This run uses the IHP SG13G2 PDK with a modified .lib file. The gates' delay, capacitance and power values were changed, so the results differ from those of the original IHP SG13G2. The other PDK files (.lef, .gds, wire RC) are unchanged.

File: src/rtl/mem_access_ctrl_if.sv
// mem_access_ctrl_if: request bus from the control unit plus RAM-side signals
interface mem_access_ctrl_if #(parameter int ADDR_W = 7);
  logic              Req;
  logic [5:0]        Req_Op;
  logic [31:0]       Req_Addr;
  logic [63:0]       Req_WData;
  logic              Busy;
  logic              MFC;
  logic              Trap;
  logic [63:0]       RData;
  logic [ADDR_W-1:0] MAR_Address;
  logic [31:0]       MDR_DataIn;
  logic [31:0]       MDR_DataOut;
  logic              Enable;
  logic [5:0]        OpCode;
  modport master (
    output Req, Req_Op, Req_Addr, Req_WData, MDR_DataOut,
    input  Busy, MFC, Trap, RData, MAR_Address, MDR_DataIn, Enable, OpCode
  );
  modport slave (
    input  Req, Req_Op, Req_Addr, Req_WData, MDR_DataOut,
    output Busy, MFC, Trap, RData, MAR_Address, MDR_DataIn, Enable, OpCode
  );
endinterface

File: src/rtl/mem_access_ctrl.sv
// mem_access_ctrl: sequences one request into RAM word accesses, splits LDD/STD, extends loads; define MISALIGN_TRAP_EN to trap misaligned addresses
module mem_access_ctrl #(
  parameter int ADDR_W  = 7,
  parameter int LATENCY = 2
) (
  input logic Clk,
  input logic Reset,
  mem_access_ctrl_if.slave bus
);
  typedef enum logic [2:0] {IDLE, ACC, GAP, ACC2, DONE} st_t;
  st_t         state, nstate;
  logic [7:0]  cnt;
  logic [3:0]  op;
  logic [31:0] lo, w0, ext;
  logic        trap_r, legal, mis, bad, last, dbl, ld;
  assign legal = bus.Req_Op inside {6'd0, 6'd1, 6'd2, 6'd3, 6'd4, 6'd5, 6'd6, 6'd7, 6'd9, 6'd10};
`ifdef MISALIGN_TRAP_EN
  assign mis = bus.Req_Op[1:0] == 2'b10 ? bus.Req_Addr[0] :
               bus.Req_Op[1:0] == 2'b00 ? |bus.Req_Addr[1:0] :
               bus.Req_Op[1:0] == 2'b11 ? |bus.Req_Addr[2:0] : 1'b0;
`else
  assign mis = 1'b0;
`endif
  assign bad  = !legal || mis;
  assign last = cnt == 8'(LATENCY - 1);
  assign dbl  = op[1:0] == 2'b11;
  assign ld   = !op[2];
  assign ext  = op[1:0] == 2'b01 ? {{24{op[3] & bus.MDR_DataOut[7]}}, bus.MDR_DataOut[7:0]} :
                op[1:0] == 2'b10 ? {{16{op[3] & bus.MDR_DataOut[15]}}, bus.MDR_DataOut[15:0]} :
                bus.MDR_DataOut;
  // state register and per-access cycle counter
  always_ff @(posedge Clk) begin
    if (Reset) begin
      state <= IDLE;
      cnt   <= '0;
    end else begin
      state <= nstate;
      cnt   <= (state == ACC || state == ACC2) && !last ? cnt + 8'd1 : '0;
    end
  end
  // next-state logic
  always_comb begin
    nstate = state;
    case (state)
      IDLE:    nstate = bus.Req ? (bad ? DONE : ACC) : IDLE;
      ACC:     nstate = last ? (dbl ? GAP : DONE) : ACC;
      GAP:     nstate = ACC2;
      ACC2:    nstate = last ? DONE : ACC2;
      default: nstate = IDLE;
    endcase
  end
  // status outputs decoded from state
  always_comb begin
    bus.Busy   = state != IDLE;
    bus.MFC    = state == DONE;
    bus.Trap   = state == DONE && trap_r;
    bus.Enable = state == ACC || state == ACC2;
  end
  // request latch, RAM address/data sequencing and load result capture
  always_ff @(posedge Clk) begin
    if (Reset) begin
      op              <= '0;
      lo              <= '0;
      w0              <= '0;
      trap_r          <= 1'b0;
      bus.MAR_Address <= '0;
      bus.MDR_DataIn  <= '0;
      bus.OpCode      <= '0;
      bus.RData       <= '0;
    end else begin
      if (state == IDLE && bus.Req) begin
        op              <= bus.Req_Op[3:0];
        lo              <= bus.Req_WData[31:0];
        trap_r          <= bad;
        bus.MAR_Address <= bus.Req_Addr[ADDR_W-1:0];
        bus.MDR_DataIn  <= bus.Req_Op == 6'd7 ? bus.Req_WData[63:32] : bus.Req_WData[31:0];
        bus.OpCode      <= legal && bus.Req_Op[1:0] == 2'b11 ? {3'b000, bus.Req_Op[2], 2'b00} : bus.Req_Op;
      end
      if (state == GAP) begin
        bus.MAR_Address <= bus.MAR_Address + ADDR_W'(4);
        if (op == 4'd7) bus.MDR_DataIn <= lo;
      end
      if (state == ACC && last && ld) begin
        if (dbl) w0 <= bus.MDR_DataOut;
        else bus.RData <= {32'h0, ext};
      end
      if (state == ACC2 && last && ld) bus.RData <= {w0, bus.MDR_DataOut};
    end
  end
endmodule

File: src/flat_wrapper.sv
// flat-port wrapper written by rule: the top's interface ports become plain ports
module mem_access_ctrl_flat 
#(
  parameter int ADDR_W  = 7,
  parameter int LATENCY = 2
)
  (Clk, Reset, bus_Req, bus_Req_Op, bus_Req_Addr, bus_Req_WData, bus_MDR_DataOut, bus_Busy, bus_MFC, bus_Trap, bus_RData, bus_MAR_Address, bus_MDR_DataIn, bus_Enable, bus_OpCode);
  mem_access_ctrl_if #(.ADDR_W(ADDR_W)) bus_i ();
  input logic Clk;
  input logic Reset;
  input wire logic [$bits(bus_i.Req)-1:0] bus_Req;
  input wire logic [$bits(bus_i.Req_Op)-1:0] bus_Req_Op;
  input wire logic [$bits(bus_i.Req_Addr)-1:0] bus_Req_Addr;
  input wire logic [$bits(bus_i.Req_WData)-1:0] bus_Req_WData;
  input wire logic [$bits(bus_i.MDR_DataOut)-1:0] bus_MDR_DataOut;
  output wire logic [$bits(bus_i.Busy)-1:0] bus_Busy;
  output wire logic [$bits(bus_i.MFC)-1:0] bus_MFC;
  output wire logic [$bits(bus_i.Trap)-1:0] bus_Trap;
  output wire logic [$bits(bus_i.RData)-1:0] bus_RData;
  output wire logic [$bits(bus_i.MAR_Address)-1:0] bus_MAR_Address;
  output wire logic [$bits(bus_i.MDR_DataIn)-1:0] bus_MDR_DataIn;
  output wire logic [$bits(bus_i.Enable)-1:0] bus_Enable;
  output wire logic [$bits(bus_i.OpCode)-1:0] bus_OpCode;
  assign bus_i.Req = bus_Req;
  assign bus_i.Req_Op = bus_Req_Op;
  assign bus_i.Req_Addr = bus_Req_Addr;
  assign bus_i.Req_WData = bus_Req_WData;
  assign bus_i.MDR_DataOut = bus_MDR_DataOut;
  assign bus_Busy = bus_i.Busy;
  assign bus_MFC = bus_i.MFC;
  assign bus_Trap = bus_i.Trap;
  assign bus_RData = bus_i.RData;
  assign bus_MAR_Address = bus_i.MAR_Address;
  assign bus_MDR_DataIn = bus_i.MDR_DataIn;
  assign bus_Enable = bus_i.Enable;
  assign bus_OpCode = bus_i.OpCode;
  mem_access_ctrl #(.ADDR_W(ADDR_W), .LATENCY(LATENCY)) u_core (.Clk(Clk), .Reset(Reset), .bus(bus_i));
endmodule
File: config.mk
export PLATFORM = ihp-sg13g2
export DESIGN_NAME = mem_access_ctrl_flat
export DESIGN_NICKNAME = d
export VERILOG_FILES = /design/src/rtl/mem_access_ctrl_if.sv /design/src/rtl/mem_access_ctrl.sv /design/src/flat_wrapper.sv
export SDC_FILE = /design/constraint.sdc
export NUM_CORES = 1
export LEC_CHECK = 0
export ABC_CLOCK_PERIOD_IN_PS = 1330
export BUFFER_PORTS_ARGS = -buffer_cell sg13g2_buf_2
export CORE_AREA = 22 22 251 345
export CTS_CLUSTER_DIAMETER = 120
export DETAILED_ROUTE_END_ITERATION = 10
export DIE_AREA = 0 0 273 367
export GPL_ROUTABILITY_DRIVEN = 0
export LIB_FILES = /design/modified/sg13g2_stdcell_typ_1p20V_25C.lib
export PLACE_DENSITY_LB_ADDON = 0.15
export SYNTH_ARGS = -nofsm -noshare
export SYNTH_HDL_FRONTEND = slang
export SYNTH_SLANG_ARGS = --single-unit
File: constraint.sdc
create_clock -name Clk -period 1.33 [get_ports Clk]
set_clock_uncertainty 0.05 [all_clocks]
set_input_delay 0.266 -clock Clk [delete_from_list [all_inputs] [get_ports Clk]]
set_output_delay 0.266 -clock Clk [all_outputs]
set_load 0.02 [all_outputs]
File: ihp-sg13g2_excerpts/config.mk
# Some lines of ihp-sg13g2/config.mk
# The design's config.mk overrides what is set with ?=.
export DONT_USE_CELLS += \
sg13g2_lgcp_1 \
sg13g2_sighold \
sg13g2_slgcp_1 \
sg13g2_dfrbp_2
export IO_PLACER_V ?= Metal2
export IO_PLACER_H ?= Metal3
export CORE_MARGIN ?= 17.5
export PLACE_DENSITY ?= 0.65
export MIN_ROUTING_LAYER    ?= Metal2
export MAX_ROUTING_LAYER    ?= Metal5
File: ihp-sg13g2_excerpts/tech.lef
# Some lines of ihp-sg13g2/lef/sg13g2_tech.lef
LAYER Metal2
  TYPE ROUTING ;
  DIRECTION VERTICAL ;
  PITCH 0.48 ;
  WIDTH 0.20 ;
END Metal2
LAYER Metal3
  TYPE ROUTING ;
  DIRECTION HORIZONTAL ;
  PITCH 0.42 ;
  WIDTH 0.20 ;
END Metal3
LAYER Metal4
  TYPE ROUTING ;
  DIRECTION VERTICAL ;
  PITCH 0.48 ;
  WIDTH 0.20 ;
END Metal4
LAYER Metal5
  TYPE ROUTING ;
  DIRECTION HORIZONTAL ;
  PITCH 0.42 ;
  WIDTH 0.20 ;
END Metal5
# Some lines of ihp-sg13g2/lef/sg13g2_stdcell.lef
SITE CoreSite
  CLASS CORE ;
  SIZE 0.48 BY 3.78 ;
END CoreSite
File: ihp-sg13g2_excerpts/setRC.tcl
# Some lines of ihp-sg13g2/setRC.tcl
# Resistance in kohm and capacitance in pF, per um of wire. Final timing uses extracted values instead.
set_layer_rc -layer Metal2 -resistance 2.53519E-03 -capacitance 1.69121E-04
set_layer_rc -layer Metal3 -resistance 1.54329E-03 -capacitance 1.82832E-04
set_layer_rc -layer Metal4 -resistance 6.31424E-04 -capacitance 1.66454E-04
set_layer_rc -layer Metal5 -resistance 6.84051E-04 -capacitance 8.57431E-05
set_wire_rc -signal -resistance 2.07259E-03 -capacitance 1.73072E-04
set_wire_rc -clock -resistance 2.48603E-03 -capacitance 1.44812E-04
File: ihp-sg13g2_excerpts/modified/cells.lib
/* modified .lib: these are not the original PDK's values */
/* An excerpt, not the whole library; the values are the modified ones that the flow read. It holds,
   for a selection of cell families, the type with the most instances after synthesis of the first
   run. It also covers part of the worst setup path after synthesis of the first run. Delay tables
   are given for some arcs of that path, cut to the rows and columns near its slews and loads. Where
   several tables fit an arc's edges, the slowest sets its delay; tables that set no delay on this
   path are left out. The other tables are samples, cut to their first index points. Other cells,
   attributes and tables are omitted. */
/* /design/modified/sg13g2_stdcell_typ_1p20V_25C.lib (modified) */
library (sg13g2_stdcell_typ_1p20V_25C) {
  delay_model : table_lookup;
  capacitive_load_unit (1,pf);
  leakage_power_unit : "1pW";
  time_unit : "1ns";
  voltage_unit : "1V";
  input_threshold_pct_fall : 50;
  input_threshold_pct_rise : 50;
  nom_voltage : 1.2;
  output_threshold_pct_fall : 50;
  output_threshold_pct_rise : 50;
  slew_lower_threshold_pct_fall : 20;
  slew_lower_threshold_pct_rise : 20;
  slew_upper_threshold_pct_fall : 80;
  slew_upper_threshold_pct_rise : 80;
  power_lut_template (POWER_7x7ds1) {
    variable_1 : input_transition_time;
    variable_2 : total_output_net_capacitance;
  }
  lu_table_template (TIMING_DELAY_7x7ds1) {
    variable_1 : input_net_transition;
    variable_2 : total_output_net_capacitance;
  }
  power_lut_template (passive_POWER_7x1ds1) {
    variable_1 : input_transition_time;
  }
  cell (sg13g2_a21oi_1) {
    area : 9.072;
    cell_leakage_power : 285.048;
    pin (Y) {
      direction : "output";
      function : "!((A1*A2)+B1)";
      max_capacitance : 0.3;
      internal_power () {
        related_pin : "B1";
        rise_power (POWER_7x7ds1) {
          index_1 ("0.0186, 0.0966");
          index_2 ("0.001, 0.0234, 0.039");
          values ( \
            "0.00143311, 0.00171904, 0.00169266", \
            "0.00139512, 0.00156001, 0.0015907" \
          );
        }
      }
    }
    pin (A1) {
      direction : "input";
      capacitance : 0.00403865;
    }
    pin (A2) {
      direction : "input";
      capacitance : 0.00408632;
    }
    pin (B1) {
      direction : "input";
      capacitance : 0.00385691;
    }
  }
  cell (sg13g2_a221oi_1) {
    area : 14.5152;
    pin (Y) {
      direction : "output";
      function : "!((A1*A2)+(B1*B2)+C1)";
      max_capacitance : 0.3;
      timing () {
        related_pin : "A2";
        timing_sense : negative_unate;
        timing_type : combinational;
        when : "(A1 * B1 * !B2 * !C1)";
        cell_rise (TIMING_DELAY_7x7ds1) {
          index_1 ("0.0186, 0.0966, 0.174");
          index_2 ("0.001, 0.0234");
          values ( \
            "0.0842209, 0.225978", \
            "0.10571, 0.24836", \
            "0.120309, 0.264988" \
          );
        }
      }
    }
    pin (A1) {
      direction : "input";
      capacitance : 0.00397518;
    }
    pin (A2) {
      direction : "input";
      capacitance : 0.00402331;
    }
    pin (B1) {
      direction : "input";
      capacitance : 0.00391887;
    }
    pin (B2) {
      direction : "input";
      capacitance : 0.00404759;
    }
    pin (C1) {
      direction : "input";
      capacitance : 0.00382691;
    }
  }
  cell (sg13g2_and2_2) {
    area : 10.8864;
    pin (X) {
      direction : "output";
      function : "(A*B)";
      max_capacitance : 0.6;
      timing () {
        related_pin : "A";
        timing_sense : positive_unate;
        timing_type : combinational;
        cell_rise (TIMING_DELAY_7x7ds1) {
          index_1 ("0.0186, 0.0966");
          index_2 ("0.001, 0.0468");
          values ( \
            "0.0632021, 0.123128", \
            "0.0912003, 0.151775" \
          );
        }
      }
    }
    pin (A) {
      direction : "input";
      capacitance : 0.00365564;
    }
    pin (B) {
      direction : "input";
      capacitance : 0.00367664;
    }
  }
  cell (sg13g2_and4_1) {
    area : 14.5152;
    cell_leakage_power : 309.894;
    pin (X) {
      direction : "output";
      function : "(A*B*C*D)";
      max_capacitance : 0.3;
    }
    pin (A) {
      direction : "input";
      capacitance : 0.00341247;
    }
    pin (B) {
      direction : "input";
      capacitance : 0.00359394;
    }
    pin (C) {
      direction : "input";
      capacitance : 0.00358731;
    }
    pin (D) {
      direction : "input";
      capacitance : 0.00359878;
    }
  }
  cell (sg13g2_buf_1) {
    area : 7.2576;
    cell_leakage_power : 219.531;
    pin (X) {
      direction : "output";
      function : "A";
      max_capacitance : 0.3;
    }
    pin (A) {
      direction : "input";
      capacitance : 0.00323665;
    }
  }
  cell (sg13g2_buf_4) {
    area : 14.5152;
    pin (X) {
      direction : "output";
      function : "A";
      max_capacitance : 1.2;
      timing () {
        related_pin : "A";
        timing_sense : positive_unate;
        timing_type : combinational;
        cell_rise (TIMING_DELAY_7x7ds1) {
          index_1 ("0.0966, 0.174");
          index_2 ("0.001, 0.0936");
          values ( \
            "0.130572, 0.219651", \
            "0.1648, 0.256747" \
          );
        }
      }
    }
    pin (A) {
      direction : "input";
      capacitance : 0.00529407;
    }
  }
  cell (sg13g2_dfrbpq_1) {
    area : 48.9888;
    cell_leakage_power : 602.409;
    pin (Q) {
      direction : "output";
      function : "IQ";
      max_capacitance : 0.3;
      timing () {
        related_pin : "CLK";
        timing_sense : non_unate;
        timing_type : rising_edge;
        cell_fall (TIMING_DELAY_7x7ds1) {
          index_1 ("0.0186, 0.0966");
          index_2 ("0.001, 0.0234, 0.039");
          values ( \
            "0.172799, 0.234212, 0.272979", \
            "0.214921, 0.276475, 0.315395" \
          );
        }
      }
    }
    pin (CLK) {
      direction : "input";
      capacitance : 0.00382216;
      internal_power () {
        rise_power (passive_POWER_7x1ds1) {
          index_1 ("0.0186, 0.0966, 0.174");
          values ( \
            "0.0107154, 0.0103407, 0.0103663" \
          );
        }
      }
    }
    pin (D) {
      direction : "input";
      capacitance : 0.00195908;
    }
    pin (RESET_B) {
      direction : "input";
      capacitance : 0.00701959;
    }
    ff (IQ,IQN) {
      clear : "RESET_B'";
      clocked_on : "CLK";
      next_state : "D";
    }
  }
  cell (sg13g2_inv_1) {
    area : 5.4432;
    cell_leakage_power : 131.047;
    pin (Y) {
      direction : "output";
      function : "!(A)";
      max_capacitance : 0.3;
      timing () {
        related_pin : "A";
        timing_sense : negative_unate;
        timing_type : combinational;
        cell_rise (TIMING_DELAY_7x7ds1) {
          index_1 ("0.0186, 0.0966");
          index_2 ("0.001, 0.0234, 0.039");
          values ( \
            "0.0257059, 0.106121, 0.160171", \
            "0.0497917, 0.159224, 0.215427" \
          );
        }
      }
    }
    pin (A) {
      direction : "input";
      capacitance : 0.00410045;
    }
  }
  cell (sg13g2_mux2_1) {
    area : 18.144;
    cell_leakage_power : 633.091;
    pin (X) {
      direction : "output";
      function : "(!S*A0)+(S*A1)";
      max_capacitance : 0.3;
      timing () {
        related_pin : "A0";
        timing_sense : positive_unate;
        timing_type : combinational;
        cell_rise (TIMING_DELAY_7x7ds1) {
          index_1 ("0.0186, 0.0966");
          index_2 ("0.001, 0.0234, 0.039");
          values ( \
            "0.0629876, 0.119291, 0.154682", \
            "0.0913016, 0.14787, 0.183338" \
          );
        }
      }
      internal_power () {
        related_pin : "S";
        rise_power (POWER_7x7ds1) {
          index_1 ("0.0186, 0.0966");
          index_2 ("0.001, 0.0234");
          values ( \
            "0.00653527, 0.00680931", \
            "0.00646951, 0.00672965" \
          );
        }
      }
    }
    pin (A0) {
      direction : "input";
      capacitance : 0.00425424;
    }
    pin (A1) {
      direction : "input";
      capacitance : 0.00441345;
    }
    pin (S) {
      direction : "input";
      capacitance : 0.00772697;
    }
  }
  cell (sg13g2_nand3_1) {
    area : 9.072;
    cell_leakage_power : 123.802;
    pin (Y) {
      direction : "output";
      function : "!(A*B*C)";
      max_capacitance : 0.3;
      timing () {
        related_pin : "C";
        timing_sense : negative_unate;
        timing_type : combinational;
        cell_fall (TIMING_DELAY_7x7ds1) {
          index_1 ("0.0186, 0.0966");
          index_2 ("0.001, 0.0234, 0.039");
          values ( \
            "0.0651523, 0.219465, 0.325405", \
            "0.0944979, 0.25509, 0.361598" \
          );
        }
      }
    }
    pin (A) {
      direction : "input";
      capacitance : 0.00411807;
    }
    pin (B) {
      direction : "input";
      capacitance : 0.00430357;
    }
    pin (C) {
      direction : "input";
      capacitance : 0.00426021;
    }
  }
  cell (sg13g2_nor2b_1) {
    area : 9.072;
    cell_leakage_power : 246.188;
    pin (Y) {
      direction : "output";
      function : "!(A+!B_N)";
      max_capacitance : 0.3;
    }
    pin (A) {
      direction : "input";
      capacitance : 0.00324506;
    }
    pin (B_N) {
      direction : "input";
      capacitance : 0.00251518;
    }
  }
  cell (sg13g2_nor4_2) {
    area : 21.7728;
    pin (Y) {
      direction : "output";
      function : "!(A+B+C+D)";
      max_capacitance : 0.6;
      timing () {
        related_pin : "A";
        timing_sense : negative_unate;
        timing_type : combinational;
        cell_rise (TIMING_DELAY_7x7ds1) {
          index_1 ("0.0186, 0.0966, 0.174");
          index_2 ("0.001, 0.0468");
          values ( \
            "0.110092, 0.382253", \
            "0.135293, 0.407999", \
            "0.151781, 0.427337" \
          );
        }
      }
    }
    pin (A) {
      direction : "input";
      capacitance : 0.00639236;
    }
    pin (B) {
      direction : "input";
      capacitance : 0.00634605;
    }
    pin (C) {
      direction : "input";
      capacitance : 0.00629599;
    }
    pin (D) {
      direction : "input";
      capacitance : 0.00614271;
    }
  }
  cell (sg13g2_o21ai_1) {
    area : 9.072;
    cell_leakage_power : 324.198;
    pin (Y) {
      direction : "output";
      function : "!((A1+A2)*B1)";
      max_capacitance : 0.3;
      timing () {
        related_pin : "A1";
        timing_sense : negative_unate;
        timing_type : combinational;
        cell_rise (TIMING_DELAY_7x7ds1) {
          index_1 ("0.0186, 0.0966");
          index_2 ("0.001, 0.0234, 0.039");
          values ( \
            "0.0581521, 0.194555, 0.287956", \
            "0.082953, 0.222748, 0.316395" \
          );
        }
      }
    }
    pin (A1) {
      direction : "input";
      capacitance : 0.00441673;
    }
    pin (A2) {
      direction : "input";
      capacitance : 0.00437619;
    }
    pin (B1) {
      direction : "input";
      capacitance : 0.00420462;
    }
  }
  cell (sg13g2_or2_1) {
    area : 9.072;
    cell_leakage_power : 220.598;
    pin (X) {
      direction : "output";
      function : "(A+B)";
      max_capacitance : 0.3;
      timing () {
        related_pin : "A";
        timing_sense : positive_unate;
        timing_type : combinational;
        cell_rise (TIMING_DELAY_7x7ds1) {
          index_1 ("0.0186, 0.0966");
          index_2 ("0.001, 0.0234, 0.039");
          values ( \
            "0.055803, 0.121118, 0.164116", \
            "0.0925951, 0.158428, 0.201479" \
          );
        }
      }
    }
    pin (A) {
      direction : "input";
      capacitance : 0.00345625;
    }
    pin (B) {
      direction : "input";
      capacitance : 0.00321597;
    }
  }
  cell (sg13g2_tiehi) {
    area : 7.2576;
    cell_leakage_power : 119.616;
    pin (L_HI) {
      direction : "output";
      function : "1";
    }
  }
  cell (sg13g2_xor2_1) {
    area : 14.5152;
    cell_leakage_power : 482.372;
    pin (X) {
      direction : "output";
      function : "(A^B)";
      max_capacitance : 0.3;
      timing () {
        related_pin : "A";
        timing_sense : non_unate;
        timing_type : combinational;
        cell_rise (TIMING_DELAY_7x7ds1) {
          index_1 ("0.0186, 0.0966");
          index_2 ("0.001, 0.0234");
          values ( \
            "0.0463937, 0.150627", \
            "0.0689983, 0.176776" \
          );
        }
      }
    }
    pin (A) {
      direction : "input";
      capacitance : 0.00764121;
    }
    pin (B) {
      direction : "input";
      capacitance : 0.00683036;
    }
  }
}
The following results are with the modified .lib, not the original.
# Word-level counts from Yosys, hierarchy flattened
# Cells that the tools add are included.
[word_totals]
reg_bits = 189
wordCells = 74
[op_classes]
add_sub_neg = 2
n_eq_ne = 20
mux = 18
bitwise = 3
n_reduce_logical = 21
[op_table]
columns = ["op", "count"]
rows = [
  ["32-bit two-way mux", 6],
  ["64-bit two-way mux", 3],
  ["6-bit by 3-bit == test with 1-bit output, second input constant", 4],
  ["3-bit two-way mux", 5],
  ["7-bit two-way mux", 2],
  ["6-bit by 2-bit == test with 1-bit output, second input constant", 2],
  ["6-bit by 4-bit == test with 1-bit output, second input constant", 2],
  ["3-bit case mux with 4 select lines", 1],
  ["10-bit nonzero test", 1],
  ["8-bit by 1-bit adder with 8-bit output, second input constant", 1],
  ["8-bit by 1-bit == test with 1-bit output, second input constant", 1],
  ["1-bit logical AND", 8],
  ["7-bit by 3-bit adder with 7-bit output, second input constant", 1],
  ["2-bit == test, second input constant", 3],
  ["3-bit by 2-bit == test with 1-bit output, second input constant", 2],
  ["6-bit by 1-bit == test with 1-bit output, second input constant", 1],
  ["6-bit zero test", 1],
  ["6-bit two-way mux", 1],
  ["4-bit by 3-bit == test with 1-bit output, second input constant", 1],
  ["2-bit AND reduction", 2],
  ["2-bit nonzero test", 2],
  ["3-bit by 1-bit == test with 1-bit output, second input constant", 1],
  ["3-bit == test, second input constant", 1],
  ["1-bit zero test", 3],
  ["8 further kinds", 9],
]

# Longest topological paths before layout
# Gate-level depths: netlist of the first run.
[depth]
ltp_word = 6
ltp_mapped = 9
depth_no_buf = 5

# Worst setup path before layout of the first run
# Ideal clock, no wire load.
[synth_timing]
kind = "reg-to-reg"
start = "register u_core.cnt[5]"
end = "register u_core.bus.RData[31] (netlist name)"
setup_time_ps = 147
t_arrival_ps = 1171
required_ps = 1133
setup_slack_ps = -39
stages_incl_launch_ff = 9
n_path_buf = 4
cell_sequence = "dfrbpq_1 > nor4_2 > buf_4 > and2_2 > buf_8 > nand3_1 > buf_4 > buf_8 > a221oi_1"
[synth_between]
elab_chain_len = 5
[synth_lines]
columns = ["element", "line", "text"]
rows = [
  ["from (decl)", "mem_access_ctrl.sv:12", "logic [7:0] cnt;"],
  ["from (signal assigned)", "mem_access_ctrl.sv:38", "cnt <= (state == ACC || state == ACC2) && !last ? cnt + 8'd1 : '0;"],
  ["8-bit by 1-bit == test with 1-bit output (*)", "mem_access_ctrl.sv:25", "assign last = cnt == 8'(LATENCY - 1);"],
  ["1-bit logical AND (on tied branches) (2 in series)", "mem_access_ctrl.sv:87, mem_access_ctrl.sv:83", ""],
  ["2-bit != test (no source line) or 2-bit nonzero test (tied branches)", "n/a", ""],
  ["2-bit AND reduction (no source line)", "n/a", ""],
]
# Mark *: on every way between the ends. The rest lies on a longest branch, timed or not.
# A chain may end at the register's enable or synchronous reset.

# Final worst setup path of the first run
[layout_timing]
start = "register u_core.state[1]"
end = "register u_core.w0[3]"
[layout_between]
elab_chain_len = 4
[layout_lines]
columns = ["element", "line", "text"]
rows = [
  ["from (decl)", "mem_access_ctrl.sv:11", "st_t state, nstate;"],
  ["from (signal assigned)", "mem_access_ctrl.sv:37", "state <= nstate;"],
  ["3-bit by 1-bit == test with 1-bit output", "mem_access_ctrl.sv:83", "if (state == ACC && last && ld) begin"],
  ["1-bit logical AND (2 in series)", "mem_access_ctrl.sv:83", ""],
  ["2-bit AND reduction (no source line)", "n/a", ""],
  ["to (signal assigned)", "mem_access_ctrl.sv:84", "if (dbl) w0 <= bus.MDR_DataOut;"],
  ["to (decl)", "mem_access_ctrl.sv:14", "logic [31:0] lo, w0, ext;"],
]
# Every way passes these cells.

# Use of the excerpt's cells after synthesis of the first run
[synth_cell_usage]
columns = ["lib_cell", "count", "area_um2"]
rows = [
  ["dfrbpq_1", 187, 9160.9],
  ["a21oi_1", 121, 1097.7],
  ["nand3_1", 117, 1061.4],
  ["mux2_1", 96, 1741.8],
  ["nor2b_1", 75, 680.4],
  ["o21ai_1", 75, 680.4],
  ["inv_1", 63, 342.9],
  ["buf_1", 43, 312.1],
  ["a221oi_1", 26, 377.4],
  ["and4_1", 21, 304.8],
  ["buf_4", 17, 246.8],
  ["xor2_1", 5, 72.6],
  ["nor4_2", 1, 21.8],
  ["and2_2", 1, 10.9],
  ["or2_1", 1, 9.1],
  ["tiehi", 1, 7.3],
  ["types not in the excerpt (20)", 196, 2016.9],
  ["total", 1046, 18145.1],
]

# Cell delays on the worst setup path before layout of the first run
# Ideal clock, no wire load.
[synth_launch]
kind = "reg-to-reg"
launch_clk_at_ns = 0.0000
[synth_arcs]
columns = ["lib_cell", "pins", "edge_in_out", "input_slew_ns", "load_pF", "arc_delay_ns", "t_out_ns"]
rows = [
  ["dfrbpq_1", "CLK to Q", "rise to fall", 0.0000, 0.0223, 0.2212, 0.2212],
  ["nor4_2", "A to Y", "fall to rise", 0.0847, 0.0055, 0.1584, 0.3796],
  ["buf_4", "A to X", "rise to rise", 0.1139, 0.0265, 0.1629, 0.5424],
  ["and2_2", "A to X", "rise to rise", 0.0543, 0.0124, 0.0911, 0.6335],
  ["buf_8", "A to X", "rise to rise", 0.0344, 0.0438, 0.0932, 0.7267],
  ["nand3_1", "C to Y", "rise to fall", 0.0414, 0.0051, 0.1021, 0.8288],
  ["buf_4", "A to X", "fall to fall", 0.0815, 0.0399, 0.1391, 0.9680],
  ["buf_8", "A to X", "fall to fall", 0.0536, 0.0396, 0.1084, 1.0764],
  ["a221oi_1", "A2 to Y", "fall to rise", 0.0364, 0.0020, 0.0951, 1.1714],
]
[synth_path_end]
t_arrival_ns = 1.1714
required_ns = 1.1327
setup_slack_ns = -0.0388

The following results are with the modified .lib, not the original.
==> results of run 1 <==
-- stage by stage --
step                 util  power, uW
floorplan               -       8370
global placement    0.321       8920
detailed placement  0.322       8930
CTS                 0.373      15100
global route        0.379      15500
finish              0.379      15000
-- flip-flops by register name, summed over array words and instances, names as in the netlist --
| name | flops |
|---|---|
| u_core.state | 3 |
| u_core.bus.MAR_Address | 7 |
| u_core.lo | 32 |
| u_core.trap_r | 1 |
| u_core.op | 4 |
| u_core.bus.OpCode | 4 |
| u_core.bus.MDR_DataIn | 32 |
| u_core.w0 | 32 |
| u_core.cnt | 8 |
| u_core.bus.RData | 64 |
-- path summary, 6_finish.rpt --
path / startpoint / endpoint / slack, ps
worst min-delay path: bus_Req_Op[2] / u_core.op[2] / 30
worst max register to register: u_core.state[1] / u_core.w0[3] / -150
worst max-delay path: u_core.state[1] / u_core.w0[3] / -150
worst min register to register: u_core.bus.RData[40] / u_core.bus.RData[40] / 270
-- synthesized netlist by cell type --
| library cell | count |
|---|---|
| buf_1 | 43 |
| nor2b_2 | 1 |
| nand2_1 | 56 |
| xnor2_1 | 4 |
| nand2b_1 | 3 |
| nor2b_1 | 75 |
| inv_4 | 1 |
| buf_4 | 17 |
| nand4_1 | 10 |
| and4_1 | 21 |
| nor2_2 | 2 |
| nor3_1 | 3 |
| inv_1 | 63 |
| buf_2 | 39 |
| and2_1 | 4 |
| a21o_1 | 4 |
| and2_2 | 1 |
| inv_2 | 1 |
| tiehi | 1 |
| nor2_1 | 15 |
| nand3_1 | 117 |
| nor3_2 | 1 |
| nor4_2 | 1 |
| and3_2 | 2 |
| o21ai_1 | 75 |
| a22oi_1 | 19 |
| xor2_1 | 5 |
| a221oi_1 | 26 |
| and3_1 | 2 |
| or2_1 | 1 |
| mux2_1 | 96 |
| nor4_1 | 10 |
| dfrbpq_1 | 187 |
| a21oi_1 | 121 |
| buf_8 | 15 |
| nand3b_1 | 4 |
-- power breakdown --
group          internal [uW]  total, uW  switching, uW
registers               7590       7670           76.6
logic                    479       1340            860
clock network           3180       5950           2770
total                  11200      15000           3710
-- worst max-delay path, stage by stage (launching register included) --
cell and delay [ps]:
dfrbpq_2 230, buf_2 110, nand3b_1 250, inv_1 120, and4_2 220, buf_16 140
buf_16 100, mux2_1 120
-- final cells by class --
cell class	count	area [um2]	share of cell area
multi-input cells	679	7530	0.271
tie cells	187	1360	0.0488
inverters	65	379	0.0136
clock inverters	5	27.2	0.000979
clock buffers	51	2240	0.0805
flip-flops and latches	187	9170	0.330
repair buffers	556	7100	0.255
-- logic make-up (layout without fill, tap and decap cells) --
kind of cell	after synthesis	in the layout	synth area share
AO/OA/AOI/OAI	245	245	0.133
XOR/XNOR	9	9	0.00720
buffers and inverters	179	677	0.0897
flip-flops	187	187	0.505
multiplexers	96	96	0.0960
other	1	187	0.000400
AND/OR/NAND/NOR	329	329	0.169
-- timing repair --
action / in CTS / in global routing
hold buffers: 29 / 0
endpoints found under the setup margin: 183 / 192
setup buffers: 21 / 14
pin swaps: 70 / 46
endpoints found under the hold margin: 29 / 0
gates resized for setup: 75 / 56
-- routing by layer --
metal,share of wire,track usage,up-vias,routed length (um)
Metal5,0,0,-,0
Metal4,0.0056,0,0,265
Metal3,0.49,0.110,61,23400
Metal2,0.50,0.141,3924,23700
Metal1,-,-,4985,-
==> results_dict.tcl, run 1 <==
set metrics [dict create \
    run_status "finished with violations" \
    violations "max-fanout violations, negative setup slack" \
    fin_cells 1730 \
    vias 8970 \
    insertion_delay_ps 400 \
    die-area_um2 100000 \
    cp.required_ps 1540 \
    dp_cells 1618 \
    coreArea_um2 73400 \
    fp.dieH_um 367 \
    ys_types 36 \
    place_ws_ps -322 \
    cap_violations 0 \
    firstDrtPassIters 4 \
    placed_cell_area_um2 23600 \
    numClockSinks 187 \
    grt_max_degree 17 \
    std_cell_rows 85 \
    final_cell_mix "271 x buf_2, 187 x tiehi, 180 x dfrbpq_1, 138 x buf_1, 117 x nand3_1" \
    grt_antenna_before_repair 0 \
    cts.root.buffer_cell "buf_16" \
    reg2reg_depth 7 \
    start_kind "flip-flop" \
    p_leak_uw 6.20 \
    taps 0 \
    synth-seq-area-share 0.505 \
    initial_core_util 0.247 \
    num_io_pins 250 \
    routed_wl_um 47300 \
    yosys_warnings 1 \
    rsz0062_at_grt "yes" \
    syn_avg_cell_area_um2 17.3 \
    arrival_ps 1690 \
    dp_hpwl_um 37900 \
    slew-limit-headroom 0.877 \
    setup_ws_ps -148 \
    grt_pass1_wl_um 70100 \
    cp_max_fo 6 \
    syn_inst 1046 \
    syn2layout_area_growth_pct 53.2 \
    hold_ws_ps 33.1 \
    numPortBuffers 224 \
    synth_top_area_cell "dfrbpq_1" \
    cts_buffers 49 \
    max_clock_freq_mhz 676 \
    cts-htree-levels 5 \
    nFillCells 4713 \
    clock_path_buffers 3 \
    synth_area_um2 18100 \
    stdcell_area_um2 27800 \
    drc_errors 0 \
    synth.top_cell.area_share 0.505 \
    routed_via_density 5.18 \
    power_density_nw_per_um2 538 \
    setup_viol 158 \
    hold_viol 0 \
    drive_above_1_share 0.283 \
    fp.dieW_um 273 \
    synth-seq-cells 187 \
    worst-setup-path-type "reg2reg" \
    hold_path.class "in2reg" \
    clkSlewWorstSetupHoldPaths_ps 30 \
    fin_nets 1862 \
    cts_tree "built" \
    post_drt_wl_per_cell_um 27.4 \
    drtIter0Drc 225 \
    antenna_cells 0 \
    ant_nets 0 \
    yosys-top-cells-area "dfrbpq_1 50%, mux2_1 9.6%, a21oi_1 6.0%" \
    grt_pass1_vias 9930 \
    grt-ovfl-total 0 \
    holdPathStages 3 \
    grtUsageTotal 0.0620 \
    drv_fanout 1 \
    worstMarginPinSlew_ps 309 \
    period_needed_ps 1480 \
    cp-end-kind "flip-flop" \
    finalCritPeriodShare 1.11 \
    ir_drop_mv 13.0 \
    fin_tns_setup_ps -10280 \
    finalMaxSlewViolations 0 \
    layout_commonest_cell "buf_2" \
]
Note: power is estimated with default switching activity, not from simulation.
==> inputs of run 2 (changes only) <==
--- a/config.mk
+++ b/config.mk
@@ -12,8 +12,10 @@
 export DETAILED_ROUTE_END_ITERATION = 10
 export DIE_AREA = 0 0 273 367
 export GPL_ROUTABILITY_DRIVEN = 0
+export GPL_TIMING_DRIVEN = 0
 export LIB_FILES = /design/modified/sg13g2_stdcell_typ_1p20V_25C.lib
 export PLACE_DENSITY_LB_ADDON = 0.15
+export REMOVE_ABC_BUFFERS = 1
 export SYNTH_ARGS = -nofsm -noshare
 export SYNTH_HDL_FRONTEND = slang
 export SYNTH_SLANG_ARGS = --single-unit
The following results are with the modified .lib, not the original.
==> results_dict.tcl, run 2 (synthesis gave the netlist of run 1 again) <==
set metrics [dict create \
    grt_pass1_vias 10200 \
    taps 0 \
    power_density_nw_per_um2 546 \
    rrSetupSlack_ps -420 \
    cp_top_family "buffers and inverters" \
    r2r-start "u_core.state[0]" \
    ir_drop_mv 16.9 \
    hold_end "u_core.bus.MAR_Address[2]" \
    grt-ovfl-total 0 \
    worst-setup-path-type "reg2out" \
    finalCritPeriodShare 1.32 \
    cp_max_fo 4 \
    setup_viol 190 \
    slew-limit-headroom 0.877 \
    fp.dieH_um 367 \
    coreArea_um2 73400 \
    cts_tree "built" \
    path_cells "buf_8, nor3_2, buf_8, buf_16, buf_16, inv_16, buf_16, buf_16, buf_16" \
    run_status "finished with violations" \
    initial_core_util 0.247 \
    final_cell_mix "251 x buf_2, 187 x tiehi, 179 x dfrbpq_1, 120 x a21oi_1, 117 x nand3_1" \
    critPathMaxStageDelay_ps 220 \
    cts.root.buffer_cell "buf_16" \
    layout_commonest_cell "buf_2" \
    antenna_cells 0 \
    holdPathStages 3 \
    insertion_delay_ps 400 \
    p_leak_uw 6.27 \
    cap_violations 0 \
    cts-htree-levels 5 \
    worstMarginPinSlew_ps 308 \
    crit_top_cell "buf_16" \
    setup_ws_ps -426 \
    ant_nets 0 \
    drtIter0Drc 384 \
    die-area_um2 100000 \
    utilization 0.376 \
    std_cell_rows 85 \
    grt_pass1_wl_um 78800 \
    fin_nets 1817 \
    min-delay-start "bus_Req_Addr[2]" \
    nFillCells 4635 \
    cp_num_buf_inv 8 \
    largest_register_ffs 64 \
    max_clock_freq_mhz 570 \
    violations "max-fanout violations, negative setup slack" \
    hold_viol 0 \
    rsz0062_at_grt "yes" \
    numPortBuffers 224 \
    dp_hpwl_um 41200 \
    start_kind "flip-flop" \
    cp.required_ps 1010 \
    clkSlewWorstSetupHoldPaths_ps 30 \
    clock_path_buffers 3 \
    period_needed_ps 1760 \
    top_register "u_core.bus.RData" \
    r2r_end "u_core.trap_r" \
    firstDrtPassIters 4 \
    routed_wl_um 54800 \
    drive_above_1_share 0.274 \
    place_ws_ps -1890 \
    vias 9182 \
    finalMaxSlewViolations 0 \
    hold_path.class "in2reg" \
    fin_tns_setup_ps -58250 \
    routed_via_density 5.46 \
    arrival_ps 1440 \
    grt_max_degree 17 \
    syn2layout_area_growth_pct 52.3 \
    power.total_uw 15100 \
    reg2reg_depth 13 \
    num_io_pins 250 \
    drc_errors 0 \
    fp.dieW_um 273 \
    drv_fanout 1 \
    post_drt_wl_per_cell_um 32.6 \
    numClockSinks 187 \
    grt_antenna_before_repair 0 \
    grtUsageTotal 0.0716 \
    cp-end-kind "output pin" \
    cts_buffers 49 \
    crit_slowest_cell "dfrbpq_2" \
    hold_ws_ps 44.2 \
]
run 2: cell types whose count changed in the layout (fill, tap and decap cells not counted), sizes merged:
cell         delta
buf            -56
dlygate4sd3     +9
run 2: how the worst max path moves through the flow:
stage	startpoint	endpoint	slack, ps	cells past startpoint
floorplan	u_core.state[1]	u_core.bus.MAR_Address[6]	-2870	4
global placement	u_core.state[1]	u_core.bus.MAR_Address[6]	-5440	4
detailed placement	u_core.state[1]	u_core.trap_r	-1890	13
CTS	u_core.state[0]	bus_Busy	-490	9
global route	u_core.state[1]	bus_Busy	-540	9
finish	u_core.state[0]	bus_Busy	-430	9
run 2: per-stage QoR:
stage,cells,cell area (um2)
5_1_grt,1683,27600
4_1_cts,1657,27000
2_1_floorplan,1118,18200
3_3_place_gp,1342,20300
6_report,1683,27600
3_5_place_dp,1496,21400
run 2: worst register-to-register path, stage delays in order (launching register included):
cell and delay, ps:
dfrbpq_2 220, buf_8 100, nor3_2 120, buf_8 140, buf_16 90, buf_16 80, inv_16 40, buf_16 80
buf_4 100, buf_16 90, nor2_2 110, buf_8 130, nand3_1 180, and2_1 90
run 2: layout make-up:
| type | count | area, um2 | share of cell area |
|---|---|---|---|
| sequential | 187 | 9180 | 0.332 |
| multi-input combinational | 679 | 7490 | 0.271 |
| timing repair buffer | 511 | 6970 | 0.252 |
| clock buffer | 49 | 2220 | 0.0804 |
| tie | 187 | 1360 | 0.0491 |
| inverter | 65 | 390 | 0.0141 |
| clock inverter | 5 | 27.2 | 0.000985 |
run 2: repair_timing:
| item | CTS | global route |
|---|---|---|
| gates resized for setup | 305 | 55 |
| endpoints found under the setup margin | 191 | 191 |
| hold buffers | 37 | 1 |
| hold endpoints to repair | 37 | 1 |
| setup buffers | 82 | 27 |
| pin swaps | 51 | 25 |
run 2: routing by layer:
layer | wire length, um | GRT usage | up-vias
Metal2 | 26500 | 0.159 | 4199
Metal3 | 27600 | 0.129 | 77
Metal4 | 651 | 0 | 0
Metal1 | - | - | 4906
Metal5 | 0 | 0 | -
run 2: where the power goes:
group	switching, uW	total, uW	internal, uW
clock	2820	6000	3170
sequential	82.7	7670	7590
combinational	905	1410	502
==> inputs of run 3 (changes only) <==
--- a/config.mk
+++ b/config.mk
@@ -15,7 +15,6 @@
 export GPL_TIMING_DRIVEN = 0
 export LIB_FILES = /design/modified/sg13g2_stdcell_typ_1p20V_25C.lib
 export PLACE_DENSITY_LB_ADDON = 0.15
-export REMOVE_ABC_BUFFERS = 1
 export SYNTH_ARGS = -nofsm -noshare
 export SYNTH_HDL_FRONTEND = slang
 export SYNTH_SLANG_ARGS = --single-unit
The following results are with the modified .lib, not the original.
==> results_dict.tcl, run 3 (synthesis gave the netlist of run 1 again) <==
set metrics [dict create \
    fp.dieW_um 273 \
    cp_top_family "buffers and inverters" \
    antenna_cells 0 \
    start_kind "flip-flop" \
    grtUsageTotal 0.0754 \
    wl_metal3_um 26400 \
    layout_commonest_cell "buf_2" \
    clkSlewWorstSetupHoldPaths_ps 30 \
    cp-end-kind "flip-flop" \
    path_cells "buf_8, nor3_2, buf_8, buf_8, buf_16, nand2_2, buf_8, buf_16, buf_16, buf_16, a21o_1, a21oi_2" \
    violations "max-fanout violations, negative setup slack" \
    placed_cell_area_um2 22200 \
    final_cell_mix "260 x buf_2, 187 x tiehi, 177 x dfrbpq_1, 131 x buf_1, 117 x nand3_1" \
    p_leak_uw 6.12 \
    run_status "finished with violations" \
    cp_max_fo 8 \
    vias 9520 \
    cts.root.buffer_cell "buf_16" \
    setup_ws_ps -335 \
    grt_antenna_before_repair 0 \
    max_clock_freq_mhz 601 \
    arrival_ps 1880 \
    coreArea_um2 73400 \
    cts-htree-levels 5 \
    largest_register_ffs 64 \
    critPathMaxStageDelay_ps 250 \
    firstDrtPassIters 4 \
    syn2layout_area_growth_pct 60.1 \
    grt_pass1_vias 10200 \
    drive_above_1_share 0.310 \
    cts_tree "built" \
    post_drt_wl_per_cell_um 33.6 \
    dp_hpwl_um 45600 \
    die-area_um2 100000 \
    wl_metal2_um 29600 \
    initial_core_util 0.247 \
    ant_nets 0 \
    drv_fanout 1 \
    cp.required_ps 1540 \
    routed_wl_um 58100 \
    crit_slowest_cell "dfrbpq_2" \
    power.total_uw 15300 \
    power_density_nw_per_um2 526 \
    ir_drop_mv 9.59 \
    cap_violations 0 \
    drc_errors 0 \
    std_cell_rows 85 \
    stdcell_area_um2 29000 \
    insertion_delay_ps 400 \
    wl_metal4_um 2030 \
    setup_viol 183 \
    finalCritPeriodShare 1.25 \
    drtIter0Drc 356 \
    hold_path.class "in2reg" \
    clock_path_buffers 3 \
    worstMarginPinSlew_ps 434 \
    nFillCells 4560 \
    worst-setup-path-type "reg2reg" \
    fin_nets 1862 \
    finalMaxSlewViolations 0 \
    grt_max_degree 17 \
    cp_num_buf_inv 8 \
    slew-limit-headroom 0.827 \
    rsz0062_at_grt "yes" \
    routed_via_density 5.51 \
    fp.dieH_um 367 \
    numClockSinks 187 \
    hold_ws_ps 42.3 \
    num_io_pins 250 \
    taps 0 \
    cts_buffers 49 \
    period_needed_ps 1660 \
    grt-ovfl-total 0 \
    numPortBuffers 222 \
    top_register "u_core.bus.RData" \
    grt_pass1_wl_um 81300 \
    hold_viol 0 \
]
-- run 3: where the power goes --
part	switching, uW	internal [uW]
Combinational	1010	598
Sequential	88.5	7590
Clock	2820	3170
Total	3920	11400
-- run 3: area by class of cell --
cell class	count	area [um2]	area share
flip-flops and latches	187	9180	0.316
clock buffers	50	2230	0.0768
clock inverters	5	27.2	0.000937
tie cells	187	1360	0.0467
repair buffers	455	6280	0.216
multi-input cells	679	7700	0.265
plain buffers	101	1900	0.0653
inverters	65	370	0.0127
-- run 3: what timing repair did --
action / in CTS / in global routing
setup buffers: 74 / 37
gates resized for setup: 249 / 144
pin swaps: 76 / 76
endpoints found under the setup margin: 185 / 193
hold buffers: 34 / 0
cloned: 0 / 0
hold endpoints to repair: 34 / 0
-- run 3: path summary, 6_finish.rpt --
kind	from	cells after the start	slack, ps	endpoint
worst min-delay path	bus_Req_Op[2]	3	40	u_core.op[2]
worst max-delay path	u_core.state[1]	12	-330	u_core.state[2]
worst min register to register	u_core.bus.RData[39]	2	270	u_core.bus.RData[39]
worst max register to register	u_core.state[1]	12	-330	u_core.state[2]
-- run 3: per-layer routing --
layer	share of wire	up-vias	GRT usage
Metal2	0.51	4360	0.183
Metal4	0.035	2	0.00256
Metal3	0.45	149	0.122
Metal1	-	5009	-
Metal5	0.00057	-	0
-- run 3: per-stage QoR --
step	setup TNS, ps	setup WS [ps]	cells	utilization
2_1_floorplan	-4.63	-0.718	1232	-
3_3_place_gp	-38250	-408	1454	0.293
3_5_place_dp	-140560	-1150	1547	0.302
4_1_cts	-42100	-381	1703	0.376
5_1_grt	-59330	-442	1729	0.396
6_report	-43840	-335	1729	0.396
-- run 3: worst min-delay path, delay by kind of cell --
family	cells	cell delay (ps)
AND/OR/NAND/NOR	1	50
buffers and inverters	1	100
AO/OA/AOI/OAI	1	30
